[config.mk]
export PLATFORM = ihp-sg13g2
export DESIGN_NAME = ps_rr_packet_arbiter
export DESIGN_NICKNAME = d
export VERILOG_FILES = /design/src/rtl/ps_rr_packet_arbiter_pkg.sv /design/src/rtl/ps_rr_packet_arbiter_picker.sv /design/src/rtl/ps_rr_packet_arbiter.sv
export SDC_FILE = /design/constraint.sdc
export NUM_CORES = 1
export LEC_CHECK = 0
export ABC_AREA = 1
export BUFFER_PORTS_ARGS = -buffer_cell sg13g2_buf_1
export CAP_MARGIN = 10
export CORE_AREA = 18 18 81 84
export CTS_CLUSTER_DIAMETER = 100
export DETAILED_ROUTE_END_ITERATION = 10
export DIE_AREA = 0 0 99 102
export PLACE_DENSITY = 0.7
export SLEW_MARGIN = 20
export SYNTH_ARGS = -nofsm -noshare
export SYNTH_HDL_FRONTEND = slang
export SYNTH_SLANG_ARGS = --single-unit
[constraint.sdc]
create_clock -name clk -period 2.2 [get_ports clk]
set_clock_uncertainty 0.2 [all_clocks]
set_input_delay 0.22 -clock clk [delete_from_list [all_inputs] [get_ports clk]]
set_output_delay 0.22 -clock clk [all_outputs]
set_load 0.1 [all_outputs]
[src/rtl/ps_rr_packet_arbiter_pkg.sv]
// Shared types and helpers for the PacketStream round-robin arbiters.
// rr_pick is the generic round-robin search used by software-style models and wider arbiters.
package ps_arb_pkg;

    typedef enum logic {ST_IDLE, ST_BUSY} ps_arb_state_t;

    localparam int MAX_INPUTS = 32;

    typedef struct packed {
        logic       found;
        logic [4:0] idx;
    } rr_pick_t;

    // Returns the first requesting index at or after ptr, wrapping modulo n.
    function automatic rr_pick_t rr_pick(input logic [MAX_INPUTS-1:0] req,
                                         input int unsigned n,
                                         input int unsigned ptr);
        rr_pick_t    res;
        int unsigned idx_k;
        res = '0;
        for (int k = int'(n) - 1; k >= 0; k--) begin
            idx_k = (ptr + unsigned'(k)) % n;
            if (req[idx_k]) begin
                res.found = 1'b1;
                res.idx   = 5'(idx_k);
            end
        end
        return res;
    endfunction

endpackage

[src/rtl/ps_rr_packet_arbiter_picker.sv]
// Combinational round-robin index picker: rotate by ptr, priority-encode, unrotate.
module rr_index_picker #(
    parameter  int INPUTS = 4,
    localparam int IDX_W  = $clog2(INPUTS)
) (
    input  logic [INPUTS-1:0] req,
    input  logic [IDX_W-1:0]  ptr,
    output logic [IDX_W-1:0]  idx,
    output logic              found
);

    logic [2*INPUTS-1:0] req_dbl;
    logic [INPUTS-1:0]   rot;
    logic [IDX_W-1:0]    off;
    logic [IDX_W:0]      sum;

    always_comb begin
        req_dbl = {req, req} >> ptr;
        rot     = req_dbl[INPUTS-1:0];
        off     = '0;
        // Descending scan so the lowest rotated position (closest to ptr) wins.
        for (int i = INPUTS - 1; i >= 0; i--) begin
            if (rot[i]) off = IDX_W'(i);
        end
        sum = {1'b0, ptr} + {1'b0, off};
        if (sum >= (IDX_W+1)'(INPUTS)) sum = sum - (IDX_W+1)'(INPUTS);
        idx   = sum[IDX_W-1:0];
        found = |req;
    end

endmodule

[src/rtl/ps_rr_packet_arbiter.sv]
// Packet-granular round-robin arbiter: one PacketStream sink shared by INPUTS sources.
// A granted source keeps the sink until its eop word is transferred.
module ps_rr_packet_arbiter
    import ps_arb_pkg::*;
#(
    parameter  int WIDTH  = 8,
    parameter  int INPUTS = 4,
    localparam int IDX_W  = $clog2(INPUTS)
) (
    input  logic                          reset,
    input  logic                          clk,
    input  logic [INPUTS-1:0][WIDTH-1:0]  i_dat,
    input  logic [INPUTS-1:0]             i_val,
    input  logic [INPUTS-1:0]             i_eop,
    output logic [INPUTS-1:0]             i_rdy,
    output logic [WIDTH-1:0]              o_dat,
    output logic                          o_val,
    output logic                          o_eop,
    input  logic                          o_rdy,
    output logic [IDX_W-1:0]              o_sel
);

    ps_arb_state_t    state_q, state_d;
    logic [IDX_W-1:0] ptr_q, ptr_d;
    logic [IDX_W-1:0] sel_q, sel_d;
    logic [IDX_W-1:0] cand;
    logic             cand_found;
    logic [IDX_W-1:0] cur;
    logic             active;

    function automatic logic [IDX_W-1:0] next_idx(input logic [IDX_W-1:0] i);
        return (i == IDX_W'(INPUTS - 1)) ? '0 : i + 1'b1;
    endfunction

    rr_index_picker #(.INPUTS(INPUTS)) u_picker (
        .req   (i_val),
        .ptr   (ptr_q),
        .idx   (cand),
        .found (cand_found)
    );

    always_comb begin
        state_d = state_q;
        ptr_d   = ptr_q;
        sel_d   = sel_q;
        cur     = ptr_q;
        active  = 1'b0;
        case (state_q)
            ST_IDLE: begin
                if (cand_found) begin
                    cur    = cand;
                    active = 1'b1;
                    // A stalled or multi-word offer locks the candidate so it is never withdrawn.
                    if (i_val[cand] && o_rdy && i_eop[cand]) begin
                        ptr_d = next_idx(cand);
                    end else begin
                        sel_d   = cand;
                        state_d = ST_BUSY;
                    end
                end
            end
            ST_BUSY: begin
                cur    = sel_q;
                active = 1'b1;
                if (i_val[sel_q] && o_rdy && i_eop[sel_q]) begin
                    ptr_d   = next_idx(sel_q);
                    state_d = ST_IDLE;
                end
            end
            default: ;
        endcase

        // Outputs are forced quiet while reset is held, even with sources valid.
        active     = active & reset;
        o_sel      = cur;
        o_dat      = i_dat[cur];
        o_val      = active & i_val[cur];
        o_eop      = o_val & i_eop[cur];
        i_rdy      = '0;
        i_rdy[cur] = active & o_rdy;
    end

    always_ff @(posedge clk or negedge reset) begin
        if (!reset) begin
            state_q <= ST_IDLE;
            ptr_q   <= '0;
            sel_q   <= '0;
        end else begin
            state_q <= state_d;
            ptr_q   <= ptr_d;
            sel_q   <= sel_d;
        end
    end

endmodule

==> results of run 1 <==
## metal layers
metal | part of all wire [%] | routed length [um] | up-vias
Metal5 | 0 | 0 | -
Metal4 | 2.2 | 110 | 0
Metal3 | 48 | 2420 | 27
Metal2 | 50 | 2490 | 556
Metal1 | - | - | 720
## cell usage after synthesis (all sizes together)
cell    instances  area, sq um
nand3          21          191
dfrbpq          5          245
nand2          73          577
nand3b          1         12.7
nor4            1         10.9
nand4           5         54.4
inv            18          127
a22oi           7         75.9
o21ai           6         54.4
nor2           12         87.1
xnor2           2         29.0
a21oi           4         41.7
nor2b          13          122
buf             1         23.6
## layout make-up
| cell class | instances | area share, % |
|---|---|---|
| clock buffer | 3 | 1.07 |
| inverter | 18 | 5.58 |
| sequential | 5 | 9.79 |
| multi-input combinational | 145 | 51.0 |
| timing repair buffer | 80 | 32.4 |
| clock inverter | 1 | 0.214 |
## cell families after synthesis
group           Yosys count  synth area share (%)
compound gates           17                  10.4
xor+xnor                  2                  1.76
flops                     5                  14.8
buf+inv                  19                  9.12
simple gates            126                  63.9
## sequential cells by signal, summed over array words and instances, names as in the netlist
name / cells
ptr_q: 2
sel_q: 2
state_q: 1
## repair_timing
action,in CTS,in global routing
setup buffers,6,8
gates resized for setup,3,3
pin swaps,7,10
endpoints found under the setup margin,10,12
hold endpoints to repair,0,0
hold buffers,0,0
## worst max-delay path, stage by stage (launching register included)
cell and delay (ns):
sg13g2_dfrbpq_2 0.23, sg13g2_inv_4 0.05, sg13g2_nand2_2 0.04, sg13g2_nand2_2 0.05, sg13g2_o21ai_1 0.17, sg13g2_nand2_2 0.09, sg13g2_nand3_1 0.11, sg13g2_nand2_2 0.09
sg13g2_a21oi_2 0.10, sg13g2_buf_2 0.12, sg13g2_inv_4 0.03, sg13g2_nand3_1 0.04, sg13g2_buf_4 0.10, sg13g2_nor2b_1 0.03, sg13g2_nor2_1 0.07, sg13g2_nand2_2 0.05
sg13g2_nand2_2 0.04, sg13g2_buf_4 0.10, sg13g2_inv_8 0.02, sg13g2_buf_8 0.10
## how the worst min path moves through the flow
stage,start,end,cells past startpoint
after floorplan,sel_q[0]$_DFFE_PN0P_,sel_q[0]$_DFFE_PN0P_,2
after global placement,ptr_q[0]$_DFFE_PN0P_,ptr_q[0]$_DFFE_PN0P_,2
after detailed placement,ptr_q[0]$_DFFE_PN0P_,ptr_q[0]$_DFFE_PN0P_,2
after CTS,reset,ptr_q[0]$_DFFE_PN0P_,1
after global routing,reset,state_q$_DFF_PN0_,1
final,reset,ptr_q[1]$_DFFE_PN0P_,1
## metrics by stage
step	setup TNS [ns]	hold slack, ns
after floorplan	-3.36	0.107
final	-0.0822	0.171
after CTS	0	0.167
after global routing	-1.51	0.184
after global placement	0	0.141
after detailed placement	0	0.143
==> impl_summary.log, run 1 <==
[metrics] status: finished, violations left
[metrics] violated checks: setup timing
[metrics] total number of clock tree sinks: 5
[metrics] max-cap violation count: 0
[metrics] post-route cell area: approximately 2500 sq um
[metrics] number of CTS-inserted buffers: 3
[metrics] number of nets in the layout: around 300
[metrics] worst skew pair latency: roughly 0.14 ns
[metrics] number of synthesis warnings: 1
[metrics] floorplan die width: around 100 um
[metrics] total die area: 10100 sq um
[metrics] Reg2Reg Setup Slack: ~0.24 ns
[metrics] root buffer cell: sg13g2_buf_2
[metrics] IO Pins: ~60
[metrics] worst r2r src: ptr_q[0]$_DFFE_PN0P_
[metrics] Final Util: between 60% and 70%
[metrics] number of nets in the synthesized netlist: between 200 and 250
[metrics] Slew HR: about 90%
[metrics] largest fanout on the critical path: 6
[metrics] detail-routed net length per standard cell: 19.9 um
[metrics] area of the multi-input gates: 1290 sq um
[metrics] total global routing track utilization: roughly 6.9%
[metrics] number of global-route vias before repair: about 1400
[metrics] minimum clock period: around 2.2 ns
[metrics] clock-pin transition on the worst setup and hold timing paths: approximately 0.040 ns
[metrics] slew at the pin closest to its max-slew limit: roughly 0.24 ns
[metrics] share of the cycle needed by the critical path after routing: 101%
[metrics] synthesis-stage register bit count: 5
[metrics] Final GP Congestion: between 0.4 and 0.5
[metrics] worst setup path end: o_val
[metrics] post-placement worst setup slack: ~0.035 ns
[metrics] Arrival @ worst endpoint: 1.81 ns
[metrics] remaining routing DRC violations: 0
[metrics] global-route wire length before repair: ~8.0 mm
[metrics] most frequent cells in the layout: sg13g2_buf_1, sg13g2_nand2_1, sg13g2_nand3_1
[metrics] TritonCTS clock tree: done
[metrics] post-synthesis cell type count: 20
[metrics] critical path start-end classification: reg2out
[metrics] endpoint of the lowest-slack register-to-register path: sel_q[0]$_DFFE_PN0P_
[metrics] number of antenna violations at the first check in global routing: 0
[metrics] endpoints failing hold: 0
[metrics] busiest layer in global routing: Metal2
[metrics] share of layout cells above drive strength 1: 23.0%
[metrics] fin worst setup slack: -0.0288 ns
[metrics] Setup violations, final: 6
[metrics] Longest Clk Path Bufs: 2
[metrics] starting density of the core: between 40 and 50%
[metrics] # H-tree levels: 1
[metrics] path category of the worst min-delay check: in2async
[metrics] post-detailed-route via-to-cell ratio: 5.17
[metrics] DRT iter0 DRCs: between 70 and 80
[metrics] commonest non-fill, non-tap cell in the layout: sg13g2_buf_1
[metrics] Core Box Area: between 4000 and 5000 sq um
[metrics] RSZ-0062 raised after global routing: true
[metrics] placed insts: ~240
[metrics] total detailed-routing wirelength: approximately 5 mm
[metrics] ANT nets after route: 0
[metrics] maximum number of pins on one net before global-route repair: 9
[metrics] Metal2 global-route usage: about 16%
[metrics] Crit path required time: about 1.8 ns
[metrics] number of inserted diodes: 0
[metrics] height of the die: a little over 100 um
[metrics] Seq/Total Area, Yosys: 14.8%
[metrics] via total after detailed routing: between 1000 and 1500
[metrics] number of max-fanout violations in the final report: 0
[metrics] synthesized area per cell: roughly 9.8 sq um
[metrics] post-placement cell area: 2400 sq um
[metrics] startpoint of the worst setup timing path: ptr_q[0]$_DFFE_PN0P_
[metrics] area used by sequential logic in the layout: about 250 sq um
[metrics] Remaining Overflow, GRT: 0
[metrics] summed instance area of the synthesized netlist: 1650 sq um
[metrics] input/output buffers: slightly below 60
[metrics] final non-filler cell total: roughly 250
[metrics] startpoint type of the worst setup path: register
[metrics] reg2reg path depth: 16
[metrics] signed area change from the synthesized netlist to the final layout: 53.7%
[metrics] kind of capture point of the worst setup path: primary output
[metrics] filler cell count in the final layout: between 200 and 300
[metrics] tap cell count: 0
[metrics] total half-perimeter wirelength after legalization and detailed placement: approximately 4.2 mm
[metrics] maximum clock frequency: 449 MHz
[metrics] Metal3 routing resource usage after global routing: 11.9%
[metrics] synthesized instance count: roughly 170
[metrics] count of standard-cell rows: 17
[metrics] Metal4 routing resource usage after global routing: less than 1%
[metrics] max-slew violation total from the final report: 0
[metrics] iteration count of the initial detailed-routing pass: 4
Power of run 1 is not shown: default switching activity piles up to over one toggle a cycle in this logic, so the estimate is an artifact.
==> run 2, diff against run 1 <==
--- a/config.mk
+++ b/config.mk
@@ -12,7 +12,7 @@
 export CTS_CLUSTER_DIAMETER = 100
 export DETAILED_ROUTE_END_ITERATION = 10
 export DIE_AREA = 0 0 99 102
-export PLACE_DENSITY = 0.7
+export PLACE_DENSITY_LB_ADDON = 0.2
 export SLEW_MARGIN = 20
 export SYNTH_ARGS = -nofsm -noshare
 export SYNTH_HDL_FRONTEND = slang
==> run 2 against run 1 <==
  * The run still ends with setup timing unresolved
  * Utilization grew 3.0 points
  * Count of clock-buffer cells in the layout did not move
  * Cell count is 3.6% higher
  * Hold slack worse by 0.011 ns
  * Critical path depth fell by 1
  * Largest cell class unchanged
==> impl_summary.log, run 2 (synthesis gave the netlist of run 1 again) <==
[metrics] total half-perimeter wirelength after legalization and detailed placement: 4.12 mm (-2.5%)
[metrics] remaining routing DRC violations: 0 (unchanged)
[metrics] DRT iter0 DRCs: 82 (+9.3%)
[metrics] Crit-path slowest cell: sg13g2_dfrbpq_2
[metrics] Arrival @ worst endpoint: 1.88 ns (+0.07 ns)
[metrics] signed area change from the synthesized netlist to the final layout: 61.1%
[metrics] number of antenna violations at the first check in global routing: 0 (unchanged)
[metrics] total number of clock tree sinks: 5 (unchanged)
[metrics] Longest Clk Path Bufs: 2 (unchanged)
[metrics] Crit path required time: 1.78 ns (about the same)
[metrics] total global routing track utilization: 6.51% (-0.38 points)
[metrics] Worst path max stage delay: 0.23 ns (about the same)
[metrics] number of global-route vias before repair: 1248 (-8.2%)
[metrics] total detailed-routing wirelength: 5.27 mm (+4.9%)
[metrics] ANT nets after route: 0 (unchanged)
[metrics] tap cell count: 0 (unchanged)
[metrics] iteration count of the initial detailed-routing pass: 4 (unchanged)
[metrics] kind of capture point of the worst setup path: primary output
[metrics] reg2reg path depth: 15 (-1)
[metrics] largest fanout on the critical path: 6 (unchanged)
[metrics] count of standard-cell rows: 17 (unchanged)
[metrics] input/output buffers: 58 (unchanged)
[metrics] commonest non-fill, non-tap cell in the layout: sg13g2_buf_1
[metrics] maximum number of pins on one net before global-route repair: 9 (unchanged)
[metrics] number of max-fanout violations in the final report: 0 (unchanged)
[metrics] endpoints failing hold: 0 (unchanged)
[metrics] status: finished, violations left
[metrics] post-placement worst setup slack: 0.0515 ns (+0.0167 ns)
[metrics] Critical Path, Cell by Cell: inv_4, nand2_2, nand2_2, o21ai_1, buf_1, nand2_2, nand3_1, buf_4, nand2_2, a21oi_2, buf_1, nand3_1, buf_1, nor2b_1, nor2_1, nand2_1, nor2b_2, buf_8
[metrics] number of nets in the layout: 305 (+3.0%)
[metrics] most frequent cells in the layout: sg13g2_buf_1, sg13g2_nand2_1, sg13g2_nand2_2
[metrics] critical path start-end classification: reg2out
[metrics] starting density of the core: 41.2% (unchanged)
[metrics] minimum clock period: 2.30 ns (+0.0716 ns)
[metrics] Reg2Reg Setup Slack: 0.33 ns (+0.09 ns)
[metrics] clock-pin transition on the worst setup and hold timing paths: 0.04 ns (about the same)
[metrics] total die area: 10100 sq um (unchanged)
[metrics] Final GP Congestion: 0.459 (-3.9%)
[metrics] Core Box Area: 4010 sq um (unchanged)
[metrics] global-route wire length before repair: 7.65 mm (-4.2%)
[metrics] RSZ-0062 raised after global routing: true
[metrics] violated checks: setup timing
[metrics] total of hold buffers inserted after clock tree synthesis: 0 (unchanged)
[metrics] number of CTS-inserted buffers: 3 (unchanged)
[metrics] Slew HR: 89.2% (-1.1 points)
[metrics] share of the cycle needed by the critical path after routing: 105% (+3.3 points)
[metrics] height of the die: 102 um (unchanged)
[metrics] floorplan die width: 99 um (unchanged)
[metrics] path category of the worst min-delay check: in2async
[metrics] TritonCTS clock tree: done
[metrics] Post-Route Hold Slack: 0.160 ns (-0.0109 ns)
[metrics] # H-tree levels: 1 (unchanged)
[metrics] wire length on Metal3: 2.37 mm (-1.9%)
[metrics] via total after detailed routing: 1410 (+8.2%)
[metrics] max-cap violation count: 0 (unchanged)
[metrics] CP dominant cell by count: sg13g2_nand2_2
[metrics] endpoint of the lowest-slack register-to-register path: sel_q[0]$_DFFE_PN0P_
[metrics] filler cell count in the final layout: 217 (-16%)
[metrics] startpoint type of the worst setup path: register
[metrics] maximum clock frequency: 435 MHz (-3.1%)
[metrics] Routed Metal4 length: 241 um (+120%)
[metrics] detail-routed net length per standard cell: 20.2 um (+1.3%)
[metrics] root buffer cell: sg13g2_buf_2
[metrics] biggest regs: ptr_q: 2 flops, sel_q: 2 flops, state_q: 1 flops
[metrics] slew at the pin closest to its max-slew limit: 0.271 ns (+0.0266 ns)
[metrics] IO Pins: 59 (unchanged)
[metrics] final non-filler cell total: 261 (+3.6%)
[metrics] post-detailed-route via-to-cell ratio: 5.40 (+4.5%)
[metrics] share of layout cells above drive strength 1: 25.3% (+2.3 points)
[metrics] worst r2r src: ptr_q[0]$_DFFE_PN0P_
[metrics] worst skew pair latency: 0.14 ns (about the same)
[metrics] number of inserted diodes: 0 (unchanged)
[metrics] placed insts: 236 (-0.42%)
[metrics] wire length on Metal2: 2.65 mm (+6.5%)
[metrics] Setup violations, final: 5 (-1)
[metrics] max-slew violation total from the final report: 0 (unchanged)
[metrics] fin worst setup slack: -0.100 ns (-0.0716 ns)
[metrics] Final Util: 66.3% (+3.0 points)
[metrics] Remaining Overflow, GRT: 0 (unchanged)
-- run 2: cell count changes in the layout (fill, tap and decap cells not counted), sizes merged --
cell,previous run,this run
buf,83,92
-- run 2: worst max-delay path, delay by kind of cell, from the launching register on --
family,cells,cell delay [ns]
AND/OR/NAND/NOR,10,0.66
buffers and inverters,6,0.60
AO/OA/AOI/OAI,2,0.25
flip-flops,1,0.23
-- run 2: per-stage QoR --
stage / TNS (ns) / instance area (sq um)
floorplan: -3.36 / 1690
global placement: 0 / 2390
detailed placement: 0 / 2390
CTS: 0 / 2440
global route: -2.55 / 2660
finish: -0.112 / 2660
-- run 2: layout make-up --
class                           instances  area [sq um]  area share [%]
Multi-Input combinational cell        145          1320            49.6
Sequential cell                         5           249            9.35
Clock buffer                            3          27.2            1.02
Clock inverter                          1          5.44           0.205
Inverter                               18           149            5.59
Timing Repair Buffer                   89           911            34.2
-- run 2: worst max-delay path by stage --
stage	start	end	slack [ns]	cells past startpoint
2_1_floorplan	ptr_q[0]$_DFFE_PN0P_	o_dat[0]	-0.49	13
3_3_place_gp	i_val[3]	o_eop	0.09	20
3_5_place_dp	i_val[1]	o_eop	0.05	17
4_1_cts	ptr_q[0]$_DFFE_PN0P_	o_eop	0.008	18
5_1_grt	ptr_q[0]$_DFFE_PN0P_	o_eop	-0.29	18
6_report	ptr_q[0]$_DFFE_PN0P_	o_eop	-0.10	18
-- run 2: per-layer routing --
metal   vias to the layer above  track usage (%)  part of all wire, %
Metal1                      738                -                    -
Metal2                      623             16.5                   50
Metal3                       49             10.1                   45
Metal4                        0            0.141                  4.6
Metal5                        -                0                    0
-- run 2: repair_timing --
action | CTS | global route
resized for setup | 1 | 17
pin swaps | 1 | 22
cloned | 0 | 0
endpoints found under the setup margin | 7 | 13
setup buffers | 3 | 18
Power of run 2 is left out for the same reason.
